$ cat config.mk
export PLATFORM = ihp-sg13g2
export DESIGN_NAME = burst_transfer_engine
export DESIGN_NICKNAME = d
export VERILOG_FILES = /design/src/rtl/burst_transfer_engine.sv
export SDC_FILE = /design/constraint.sdc
export NUM_CORES = 1
export LEC_CHECK = 0
export BUFFER_PORTS_ARGS = -buffer_cell sg13g2_buf_2
export CORE_ASPECT_RATIO = 1.1
export CORE_MARGIN = 20
export CORE_UTILIZATION = 34
export DETAILED_ROUTE_END_ITERATION = 12
export GPL_ROUTABILITY_DRIVEN = 0
export MAX_ROUTING_LAYER = Metal4
export PLACE_DENSITY = 0.53
export SETUP_SLACK_MARGIN = 0.2
export SKIP_CTS_REPAIR_TIMING = 1
export SYNTH_ARGS = -nofsm -noshare
export SYNTH_HDL_FRONTEND = slang
export SYNTH_SLANG_ARGS = --single-unit
$ cat constraint.sdc
create_clock -name clk_i -period 8.5 [get_ports clk_i]
set_clock_uncertainty 0.2 [all_clocks]
set_input_delay 1.7 -clock clk_i [delete_from_list [all_inputs] [get_ports clk_i]]
set_output_delay 1.7 -clock clk_i [all_outputs]
set_load 0.05 [all_outputs]
$ cat src/rtl/burst_transfer_engine.sv
// rtl/burst_transfer_engine.sv - latches a packet and streams it out chunk by chunk with incrementing destination addresses
//
// Optional feature macro: BURST_XFER_CHECKSUM_EN (adds checksum_o, XOR of accepted chunks)
//
// Ports:
//   clk_i, rst_i        clock (rising edge), asynchronous active-high reset
//   start_i, abort_i    transfer request (IDLE only) / cancel (XFER only)
//   src_address_i       source address, latched and echoed on src_address_o
//   dst_address_i       base destination address
//   len_i               number of chunks to send
//   data_in_i           packet, chunk k at [k*DATA_WIDTH +: DATA_WIDTH]
//   data_out_o          current chunk
//   addr_out_o          destination address of the current chunk
//   data_valid_o        beat valid; data_ready_i accepts it
//   busy_o              transfer in progress
//   done_o, error_o     one-cycle completion pulse; error_o marks a failed transfer
//   checksum_o          (optional) XOR of all accepted chunks

module burst_transfer_engine #(
    parameter int DATA_WIDTH = 8,
    parameter int MAX_CHUNKS = 32,
    parameter int ADDR_WIDTH = 16,
    parameter int LEN_WIDTH  = $clog2(MAX_CHUNKS) + 1
) (
    input  logic                             clk_i,
    input  logic                             rst_i,
    input  logic                             start_i,
    input  logic                             abort_i,
    input  logic [ADDR_WIDTH-1:0]            src_address_i,
    input  logic [ADDR_WIDTH-1:0]            dst_address_i,
    input  logic [LEN_WIDTH-1:0]             len_i,
    input  logic [MAX_CHUNKS*DATA_WIDTH-1:0] data_in_i,
    output logic [DATA_WIDTH-1:0]            data_out_o,
    output logic [ADDR_WIDTH-1:0]            addr_out_o,
    output logic                             data_valid_o,
    input  logic                             data_ready_i,
    output logic [ADDR_WIDTH-1:0]            src_address_o,
    output logic                             busy_o,
    output logic                             done_o,
    output logic                             error_o
`ifdef BURST_XFER_CHECKSUM_EN
    ,
    output logic [DATA_WIDTH-1:0]            checksum_o
`endif
);

    localparam int AW1 = ADDR_WIDTH + 1;

    typedef enum logic [1:0] {
        IDLE   = 2'd0,
        XFER   = 2'd1,
        FINISH = 2'd2,
        FAIL   = 2'd3
    } state_t;

    state_t state_q, state_d;

    logic [MAX_CHUNKS*DATA_WIDTH-1:0] pkt_q;
    logic [LEN_WIDTH-1:0]             len_q;
    logic [LEN_WIDTH-1:0]             cnt_q;
    logic [ADDR_WIDTH-1:0]            addr_q;
    logic [ADDR_WIDTH-1:0]            src_q;

    logic              start_acc;
    logic              handshake;
    logic              last_beat;
    logic              bad_params;
    logic [AW1-1:0]    end_addr;

    // Highest destination address the burst would touch; the extra bit
    // catches a burst that would wrap past the top of the address space.
    assign end_addr   = {1'b0, dst_address_i} + AW1'(len_i) - AW1'(1);
    assign bad_params = (len_i == '0) ||
                        (len_i > LEN_WIDTH'(MAX_CHUNKS)) ||
                        end_addr[ADDR_WIDTH];

    assign start_acc = (state_q == IDLE) && start_i;
    // Abort wins over a same-cycle handshake, so that beat is never counted.
    assign handshake = (state_q == XFER) && data_ready_i && !abort_i;
    assign last_beat = (cnt_q == len_q - LEN_WIDTH'(1));

    always_ff @(posedge clk_i or posedge rst_i) begin
        if (rst_i) begin
            state_q <= IDLE;
        end else begin
            state_q <= state_d;
        end
    end

    always_comb begin
        state_d = state_q;
        case (state_q)
            IDLE: begin
                if (start_i) begin
                    state_d = bad_params ? FAIL : XFER;
                end
            end
            XFER: begin
                if (abort_i) begin
                    state_d = FAIL;
                end else if (handshake && last_beat) begin
                    state_d = FINISH;
                end
            end
            FINISH:  state_d = IDLE;
            FAIL:    state_d = IDLE;
            default: state_d = IDLE;
        endcase
    end

    // The packet is held in a shift register: the current chunk always sits
    // in the low slice, so data_out_o is a plain register tap.
    always_ff @(posedge clk_i or posedge rst_i) begin
        if (rst_i) begin
            pkt_q  <= '0;
            len_q  <= '0;
            cnt_q  <= '0;
            addr_q <= '0;
            src_q  <= '0;
        end else if (start_acc) begin
            pkt_q  <= data_in_i;
            len_q  <= len_i;
            cnt_q  <= '0;
            addr_q <= dst_address_i;
            src_q  <= src_address_i;
        end else if (handshake) begin
            pkt_q  <= pkt_q >> DATA_WIDTH;
            cnt_q  <= cnt_q + LEN_WIDTH'(1);
            addr_q <= addr_q + ADDR_WIDTH'(1);
        end
    end

`ifdef BURST_XFER_CHECKSUM_EN
    logic [DATA_WIDTH-1:0] csum_q;

    always_ff @(posedge clk_i or posedge rst_i) begin
        if (rst_i) begin
            csum_q <= '0;
        end else if (start_acc) begin
            csum_q <= '0;
        end else if (handshake) begin
            csum_q <= csum_q ^ pkt_q[DATA_WIDTH-1:0];
        end
    end

    assign checksum_o = csum_q;
`endif

    assign data_out_o    = pkt_q[DATA_WIDTH-1:0];
    assign addr_out_o    = addr_q;
    assign src_address_o = src_q;
    assign data_valid_o  = (state_q == XFER);
    assign busy_o        = (state_q == XFER);
    assign done_o        = (state_q == FINISH) || (state_q == FAIL);
    assign error_o       = (state_q == FAIL);

endmodule
==> flow_summary.json, run 1 <==
{
  "fin_cells": 1850,
  "die_h_um": 323,
  "wire_per_inst_um": 33.0,
  "cts_htree_levels": 3,
  "netlist_area_mm2": 0.0247,
  "grt_pass1_wl_um": 91000,
  "final_common_cell": "nand2_1",
  "io_pins": 343,
  "path_clk_slew_ps": 20,
  "hold_start": "pkt_q[92]$_DFFE_PP0P_",
  "worstSetupStartpointType": "input pin",
  "final_antenna_net_count": 0,
  "worstHoldPathType": "reg2reg",
  "status": "finished clean",
  "worstSkewPairLatency_ps": 270,
  "slowest_stage": "nor2_1",
  "holdPathEnd": "pkt_q[92]$_DFFE_PP0P_",
  "wl_um": 61100,
  "critical-path-top-delay-family": "buffers and inverters",
  "p_per_area_mw_per_mm2": 183,
  "r2r_end": "pkt_q[163]$_DFFE_PP0P_",
  "syn_avg_cell_area_um2": 17.8,
  "initial_core_util_pct": 34.4,
  "placed_cells": 1800,
  "critPathMaxFanout": 8,
  "hold_violations": 0,
  "core-area_mm2": 0.0718,
  "synth_seq_cells": 302,
  "ys_types": 30,
  "path_cells": "buf_2 -> inv_1 -> nor3_2 -> nor2_1 -> buf_1 -> buf_1 -> buf_1 -> buf_1 -> buf_1 -> buf_1 -> buf_1 -> buf_1 -> nand2_1 -> nand2_1",
  "drt-vias-per-instance": 6.16,
  "clockBufferDepth": 3,
  "gr-total-overflow": 0,
  "die_area_mm2": 0.0959,
  "cts_tree": "built",
  "chipWidth_um": 297,
  "final-setup-viol-count": 0,
  "num_rows": 74,
  "vias": 11405,
  "n_antenna_cell": 0,
  "period_needed_ps": 3850,
  "relSlewSlack_pct": 84.5,
  "tns_ps": 0,
  "nWellTaps": 0,
  "final_area_mm2": 0.0302,
  "crit_arrival_ps": 3800,
  "r2r_slack_ps": 5690,
  "period_share_pct": 45.3,
  "place_area_mm2": 0.0280,
  "ff2ff_path_depth": 14,
  "end_kind": "flop",
  "cts_made_buffers": 47,
  "worst_pin_slew_ps": 388,
  "drv_cap": 0,
  "ys_warn_count": 1,
  "numClockSinks": 302,
  "critical_path_class": "in2reg",
  "grt_pass1_vias": 12583,
  "grtUsageTotal_pct": 11.3,
  "cts_root_buf": "buf_16",
  "crit_required_ps": 8450,
  "finalMaxSlewViolations": 0,
  "cpPeakStageDelay_ps": 230,
  "reg2reg_from": "state_q[1]$_DFFE_PP0P_",
  "pre_cts_ws_ps": 4360,
  "drtIter0Drc": 399,
  "final_nets": 2148,
  "irDropWorstVdd_mv": 6.72,
  "port_buffers": 342,
  "whs_ps": 85.2,
  "syn_nets": 1691,
  "p_leak_nw": 2770,
  "antenna_found_initial": 0,
  "place_hpwl_um": 49000,
  "cp_num_buf_inv": 10,
  "drcViolationCount": 0,
  "grt_start_max_net_pins": 9,
  "fmax_mhz": 260,
  "area_growth_pct": 22.3,
  "ys_seq_area_share_pct": 59.9,
  "crit_top_cell": "buf_1",
  "drive_gt1_share_pct": 21.5,
  "rsz0062_at_grt": "no",
  "layout_common_cells": "nand2_1 (513), buf_2 (342), dfrbpq_1 (302), a22oi_1 (250), buf_1 (184)",
  "hold_depth": 2,
  "syn_inst": 1392,
  "fin_ws_ps": 4650,
  "drv_fanout": 0,
  "fillers": 4415,
  "drt-pass1-iter-count": 5
}
==> power breakdown <==
group	switching [mW]	internal (mW)	total, mW
combinational	0.709	0.450	1.16
sequential	0.257	2.84	3.10
clock	0.434	0.839	1.28
total	1.40	4.13	5.54
==> routing by layer <==
layer	wire (um)	part of all wire, %	up-vias	track usage [%]
Metal2	31000	51	5339	19.2
Metal1	-	-	5966	-
Metal5	0	0	-	-
Metal4	530	0.87	0	0
Metal3	29500	48	100	14.1
==> flip-flops by register name (all words and copies together) (netlist names) <==
register	flops
cnt_q	6
addr_out_o	16
pkt_q	256
src_address_o	16
len_q	6
state_q	2
==> worst reg2reg max path: stages, from the launching register on <==
cell	delay, ps
dfrbpq_1	200
buf_1	180
nor2_1	90
and2_1	160
nor2_1	250
buf_1	200
buf_1	150
buf_1	180
buf_1	150
buf_1	170
buf_1	200
buf_1	210
buf_1	210
nand2_1	100
nand2_1	50
==> synthesized netlist by cell type, drive strengths merged <==
library cell / n / area, um^2
xnor2: 9 / 131
a21oi: 7 / 63.5
a221oi: 4 / 58.1
nand3: 20 / 181
dfrbpq: 302 / 14800
nand4: 12 / 131
nand2: 513 / 3720
or2: 2 / 18.1
o21ai: 25 / 227
a21o: 3 / 38.1
buf: 118 / 1160
nor3: 10 / 98.0
and2: 8 / 72.6
and4: 3 / 43.5
nor2: 23 / 167
inv: 20 / 109
or4: 2 / 29.0
and3: 1 / 12.7
xor2: 12 / 174
nor4: 7 / 109
a22oi: 250 / 2710
mux2: 31 / 562
nor2b: 8 / 72.6
nand2b: 1 / 14.5
nand3b: 1 / 12.7
==> area by class of cell <==
type | count | area [um^2] | share of cell area [%]
clock buffers | 49 | 2220 | 7.35
clock inverters | 1 | 7.26 | 0.0240
inverters | 20 | 109 | 0.360
multi-input cells | 952 | 8660 | 28.6
flip-flops and latches | 302 | 14800 | 48.9
repair buffers | 526 | 4440 | 14.7
==> kinds of logic after synthesis <==
logic type,synth area share (%)
flops,59.9
buf+inv,5.14
mux,2.28
xor+xnor,1.23
compound gates,12.5
simple gates,19.0
==> metrics by stage <==
step / power, mW / utilization [%]
after floorplan: 3.95 / -
after global placement: 4.26 / 39.0
after detailed placement: 4.28 / 39.0
after CTS: 5.56 / 42.1
after global routing: 5.78 / 42.1
final: 5.54 / 42.1
==> how the worst max path moves through the flow <==
| stage | slack, ps | endpoint | startpoint | depth (start not counted) |
|---|---|---|---|---|
| finish | 4650 | pkt_q[163]$_DFFE_PP0P_ | data_ready_i | 14 |
| global route | 4460 | pkt_q[164]$_DFFE_PP0P_ | data_ready_i | 14 |
| CTS | 4670 | pkt_q[163]$_DFFE_PP0P_ | data_ready_i | 14 |
| detailed placement | 4360 | pkt_q[163]$_DFFE_PP0P_ | data_ready_i | 14 |
| global placement | 4450 | pkt_q[171]$_DFFE_PP0P_ | data_ready_i | 14 |
| floorplan | 1300 | addr_out_o[0]$_DFFE_PP0P_ | rst_i | 1 |
No activity file was read; power rests on OpenSTA's default activity.
==> run 2: changes to the inputs <==
--- a/config.mk
+++ b/config.mk
@@ -5,6 +5,7 @@
 export SDC_FILE = /design/constraint.sdc
 export NUM_CORES = 1
 export LEC_CHECK = 0
+export ABC_AREA = 1
 export BUFFER_PORTS_ARGS = -buffer_cell sg13g2_buf_2
 export CORE_ASPECT_RATIO = 1.1
 export CORE_MARGIN = 20
==> constraint.sdc (replaced) <==
create_clock -name clk_i -period 4.05 [get_ports clk_i]
set_clock_uncertainty 0.2 [all_clocks]
set_input_delay 0.81 -clock clk_i [delete_from_list [all_inputs] [get_ports clk_i]]
set_output_delay 0.81 -clock clk_i [all_outputs]
set_load 0.05 [all_outputs]
==> run 2 against run 1 <==
Count of clock-buffer cells in the layout stayed put. Synthesized area down 0.76%. Via count grew 1.3%. Register-to-register slack worse by 4200 ps. Combinational power grew 120%. Critical path depth is 2 lower. Critical endpoint is now pkt_q[138]$_DFFE_PP0P_. Power increased by 110%. First-iteration DRC count increased by 31%. Flip-flop and latch count did not move. Sequential share of layout area about the same.
==> flow_summary.json, run 2 <==
{
  "cts_tree": "built",
  "yosys-mux-area-fraction_pct": 1.33,
  "period_share_pct": 70.0,
  "initial_core_util_pct": 34.8,
  "hold_violations": 0,
  "vias": 11551,
  "final_antenna_net_count": 0,
  "synth_comb_area_leader": "compound AO/OA/AOI/OAI gates",
  "syn_nets": 1753,
  "worstHoldPathType": "reg2reg",
  "startpoint": "abort_i",
  "syn_inst": 1454,
  "ys_warn_count": 1,
  "num_rows": 73,
  "critPathMaxFanout": 8,
  "drt-pass1-iter-count": 4,
  "layout_common_cells": "buf_2 (345), dfrbpq_1 (302), nand2_1 (249), inv_1 (212), o21ai_1 (210)",
  "r2r_slack_ps": 1500,
  "drive_gt1_share_pct": 21.0,
  "r2r_end": "pkt_q[138]$_DFFE_PP0P_",
  "netlist_top_cells_area": "dfrbpq_1 (60%), a22oi_1 (8.4%), o21ai_1 (7.8%)",
  "drv_fanout": 0,
  "syn_avg_cell_area_um2": 16.9,
  "crit_required_ps": 4020,
  "numClockSinks": 302,
  "antenna_found_initial": 0,
  "cts_root_buf": "buf_8",
  "wire_per_inst_um": 31.3,
  "reg2reg_from": "state_q[0]$_DFFE_PP0P_",
  "worstSetupStartpointType": "input pin",
  "final_nets": 2232,
  "yosys.area_share.simple_pct": 12.8,
  "synth_seq_cells": 302,
  "cts_htree_levels": 3,
  "clockBufferDepth": 3,
  "crit_arrival_ps": 2810,
  "fmax_mhz": 353,
  "place_area_mm2": 0.0282,
  "synth_flop_cell": "dfrbpq_1",
  "drt-vias-per-instance": 5.97,
  "io_pins": 343,
  "grt_pass1_vias": 12837,
  "final_area_mm2": 0.0302,
  "netlist_area_mm2": 0.0245,
  "drcViolationCount": 0,
  "ff_latch_area_mm2": 0.0148,
  "tns_ps": 0,
  "grt_pass1_wl_um": 91300,
  "fillers": 4389,
  "grt_start_max_net_pins": 9,
  "place_hpwl_um": 48700,
  "synth_area_leader_cell": "dfrbpq_1",
  "rsz0062_at_grt": "no",
  "status": "finished clean",
  "wl_um": 60600,
  "synth.most_common_cell": "dfrbpq_1",
  "irDropWorstVdd_mv": 5.15,
  "die_area_mm2": 0.0953,
  "largest-register": "pkt_q",
  "finalMaxSlewViolations": 0,
  "largest_reg_flops": 256,
  "port_buffers": 342,
  "critical_path_class": "in2reg",
  "synth_compound_area_share_pct": 16.5,
  "cts_made_buffers": 47,
  "drv_cap": 0,
  "p_leak_nw": 2680,
  "end_kind": "flop",
  "gr-total-overflow": 0,
  "worstSkewPairLatency_ps": 310,
  "ff2ff_path_depth": 12,
  "yosys-top-cells-count": "dfrbpq_1 (302), nand2_1 (249), inv_1 (213)",
  "netlist.area_leader.share_pct": 60.3,
  "die_h_um": 322,
  "relSlewSlack_pct": 88.4,
  "area_growth_pct": 23.2,
  "worst_pin_slew_ps": 290,
  "path_clk_slew_ps": 30,
  "ys_types": 27,
  "final-setup-viol-count": 0,
  "synth-xor-area-share_pct": 0.888,
  "drtIter0Drc": 522,
  "ys_seq_area_share_pct": 60.3,
  "multi_input_area_mm2": 0.00775,
  "core-area_mm2": 0.0706,
  "grtUsageTotal_pct": 11.4,
  "final_common_cell": "buf_2",
  "endpoint": "pkt_q[138]$_DFFE_PP0P_",
  "chipWidth_um": 296,
  "n_antenna_cell": 0,
  "nWellTaps": 0,
  "p_per_area_mw_per_mm2": 380,
  "period_needed_ps": 2830
}
run 2: final cells by class:
class / count / area share, %
clock inverters: 1 / 0.0240
clock buffers: 49 / 6.70
repair buffers: 532 / 14.8
inverters: 214 / 3.88
flip-flops and latches: 302 / 48.9
multi-input cells: 836 / 25.6
run 2: how the worst min path moves through the flow:
stage	start	endpoint	slack [ps]	depth (start not counted)
after floorplan	len_q[3]$_DFFE_PP0P_	len_q[3]$_DFFE_PP0P_	70	2
after global placement	pkt_q[250]$_DFFE_PP0P_	pkt_q[250]$_DFFE_PP0P_	80	2
after CTS	len_q[3]$_DFFE_PP0P_	len_q[3]$_DFFE_PP0P_	90	2
final	pkt_q[252]$_DFFE_PP0P_	pkt_q[252]$_DFFE_PP0P_	90	2
after global routing	pkt_q[248]$_DFFE_PP0P_	pkt_q[248]$_DFFE_PP0P_	100	2
after detailed placement	len_q[3]$_DFFE_PP0P_	len_q[3]$_DFFE_PP0P_	80	2
run 2: critical path, cell delays in order:
cell,delay (ps)
buf_2,60
nor3_1,140
nand2_1,270
inv_1,250
buf_1,220
buf_1,170
buf_1,160
buf_1,190
buf_1,180
buf_1,190
a22oi_1,100
o21ai_1,60
run 2: cells by family (layout without fill, tap and decap cells):
kind of cell    Yosys count  after routing
xor+xnor                 15             15
simple gates            395            395
buf+inv                 316            796
compound gates          408            408
flops                   302            302
mux                      18             18
run 2: through the flow:
stage               setup slack (ps)  total power [mW]  hold WS [ps]  cells  utilization (%)
floorplan                        260              8.21          67.9   1454                -
global placement                 940              9.03          80.7   1884             39.9
detailed placement               860              9.07          82.9   1884             39.9
CTS                             1210              11.6          90.9   1934             42.8
global route                     995              12.1           103   1934             42.8
finish                          1220              11.5          89.6   1934             42.8
run 2: layer usage:
| metal | GRT usage [%] | routed length [um] |
|---|---|---|
| Metal2 | 19.7 | 31500 |
| Metal3 | 13.7 | 28000 |
| Metal4 | 0.177 | 1050 |
| Metal5 | - | 0 |
run 2: power by group:
group | switching (mW) | internal, mW | total (mW)
Sequential | 0.501 | 5.99 | 6.49
Clock | 0.869 | 1.59 | 2.47
Combinational | 1.60 | 0.952 | 2.55
Total | 2.97 | 8.53 | 11.5
==> run 3: changes to the inputs <==
==> constraint.sdc (replaced) <==
create_clock -name clk_i -period 2.78 [get_ports clk_i]
set_clock_uncertainty 0.2 [all_clocks]
set_input_delay 0.556 -clock clk_i [delete_from_list [all_inputs] [get_ports clk_i]]
set_output_delay 0.556 -clock clk_i [all_outputs]
set_load 0.05 [all_outputs]
==> run 3 against run 2 <==
Via count grew 0.37%. Sequential power is 45% higher. Combinational power increased by 47%. Hold slack got worse by 3.5 ps. Power increased by 46%. Sequential share of layout area decreased by 0.11 points. Final cell count increased by 0.16%. Count of clock-buffer cells in the layout did not move. Clock power rose by 47%. First-iteration DRC count down 9.0%. Design area is 0.22% higher. Global-route usage fell by 0.16 points. Highest routed layer unchanged.
==> flow_summary.json, run 3 (synthesis results as in run 2) <==
{
  "drcViolationCount": 0,
  "period_needed_ps": 2100,
  "largest_reg_flops": 256,
  "slowest_stage": "buf_1",
  "n_antenna_cell": 0,
  "r2r_slack_ps": 690,
  "drv_fanout": 0,
  "numClockSinks": 302,
  "io_pins": 343,
  "cpPeakStageDelay_ps": 200,
  "drtIter0Drc": 475,
  "core-area_mm2": 0.0706,
  "grt_pass1_wl_um": 90100,
  "path_clk_slew_ps": 30,
  "drt-vias-per-instance": 5.99,
  "final_nets": 2235,
  "area_growth_pct": 23.5,
  "ff2ff_path_depth": 11,
  "die_area_mm2": 0.0953,
  "critical_path_class": "in2reg",
  "critPathMaxFanout": 8,
  "p_per_area_mw_per_mm2": 555,
  "p_leak_nw": 2680,
  "hold_violations": 0,
  "cts_root_buf": "buf_8",
  "port_buffers": 342,
  "crit_arrival_ps": 2080,
  "gr-total-overflow": 0,
  "final_antenna_net_count": 0,
  "fin_ws_ps": 683,
  "utilization_pct": 42.9,
  "grtUsageTotal_pct": 11.3,
  "crit_required_ps": 2760,
  "drt-pass1-iter-count": 4,
  "fmax_mhz": 477,
  "cts_tree": "built",
  "critical-path-top-delay-family": "buffers and inverters",
  "cts_htree_levels": 3,
  "rsz0062_at_grt": "no",
  "place_hpwl_um": 48400,
  "nWellTaps": 0,
  "cts_made_buffers": 47,
  "clockBufferDepth": 3,
  "worstHoldPathType": "reg2reg",
  "holdPathEnd": "pkt_q[253]$_DFFE_PP0P_",
  "fillers": 4362,
  "relSlewSlack_pct": 88.7,
  "cp_num_buf_inv": 8,
  "die_h_um": 322,
  "layout_common_cells": "buf_2 (350), dfrbpq_1 (302), nand2_1 (249), inv_1 (212), o21ai_1 (210)",
  "tns_ps": 0,
  "whs_ps": 86.1,
  "worstSetupStartpointType": "input pin",
  "drv_cap": 0,
  "status": "finished clean",
  "wl_um": 60400,
  "end_kind": "flop",
  "crit_top_cell": "buf_1",
  "initial_core_util_pct": 34.8,
  "final-setup-viol-count": 0,
  "pre_cts_ws_ps": 366,
  "r2r_end": "pkt_q[99]$_DFFE_PP0P_",
  "power_mw": 16.8,
  "final_area_mm2": 0.0303,
  "chipWidth_um": 296,
  "placed_cells": 1887,
  "worstSkewPairLatency_ps": 320,
  "drive_gt1_share_pct": 21.3,
  "period_share_pct": 75.4,
  "num_rows": 73,
  "hold_depth": 2,
  "place_area_mm2": 0.0283,
  "worst_pin_slew_ps": 284,
  "crit_cells": 11,
  "finalMaxSlewViolations": 0,
  "wire_per_inst_um": 31.2,
  "fin_cells": 1937,
  "grt_start_max_net_pins": 9,
  "largest-register": "pkt_q",
  "hold_start": "pkt_q[253]$_DFFE_PP0P_",
  "irDropWorstVdd_mv": 11.8,
  "path_cells": "buf_2 -> nand2_1 -> inv_1 -> buf_1 -> buf_1 -> buf_1 -> buf_1 -> buf_1 -> buf_1 -> a22oi_1 -> o21ai_1",
  "vias": 11594,
  "reg2reg_from": "state_q[1]$_DFFE_PP0P_",
  "antenna_found_initial": 0,
  "final_common_cell": "buf_2",
  "grt_pass1_vias": 12664
}
==> run 3: cell count changes in the layout (fill, tap and decap cells not counted) <==
cell and delta:
buf_1 -4, buf_2 +5, buf_8 +2, inv_2 -1, inv_4 +1
==> run 3: cell type report <==
cell class | count | area [um^2] | area share (%)
clock buffer | 49 | 2030 | 6.69
inverter | 214 | 1180 | 3.88
multi-input combinational | 836 | 7750 | 25.6
sequential | 302 | 14800 | 48.8
clock inverter | 1 | 7.26 | 0.0240
timing repair buffer | 535 | 4550 | 15.0
==> run 3: how the worst max path moves through the flow <==
stage                                 startpoint                        end  slack [ps]
final                                    start_i      pkt_q[99]$_DFFE_PP0P_         680
after floorplan                            rst_i  addr_out_o[0]$_DFFE_PP0P_         500
after CTS                 state_q[1]$_DFFE_PP0P_      pkt_q[98]$_DFFE_PP0P_         690
after global placement                   abort_i      pkt_q[51]$_DFFE_PP0P_         370
after global routing      state_q[1]$_DFFE_PP0P_      pkt_q[98]$_DFFE_PP0P_         480
after detailed placement                 start_i      pkt_q[98]$_DFFE_PP0P_         370
==> run 3: worst register-to-register path: cells and delay by family (launching register included) <==
kind,cells,stage delay (ps)
buffers and inverters,7,1230
DFF,1,220
AOI/OAI and AO/OA,2,170
and+or+nand+nor,2,140
==> run 3: power breakdown <==
group / total, mW / internal [mW] / switching, mW
Sequential: 9.44 / 8.72 / 0.715
Combinational: 3.75 / 1.41 / 2.34
Clock: 3.62 / 2.32 / 1.30
Total: 16.8 / 12.5 / 4.35
==> run 3: layer usage <==
layer / global-route usage [%] / share of wire, % / routed length (um) / up-vias
Metal5: - / 0 / 0 / -
Metal4: 0 / 1.2 / 740 / 0
Metal3: 13.5 / 46 / 27800 / 122
Metal2: 19.6 / 53 / 31900 / 5381
Metal1: - / - / - / 6091
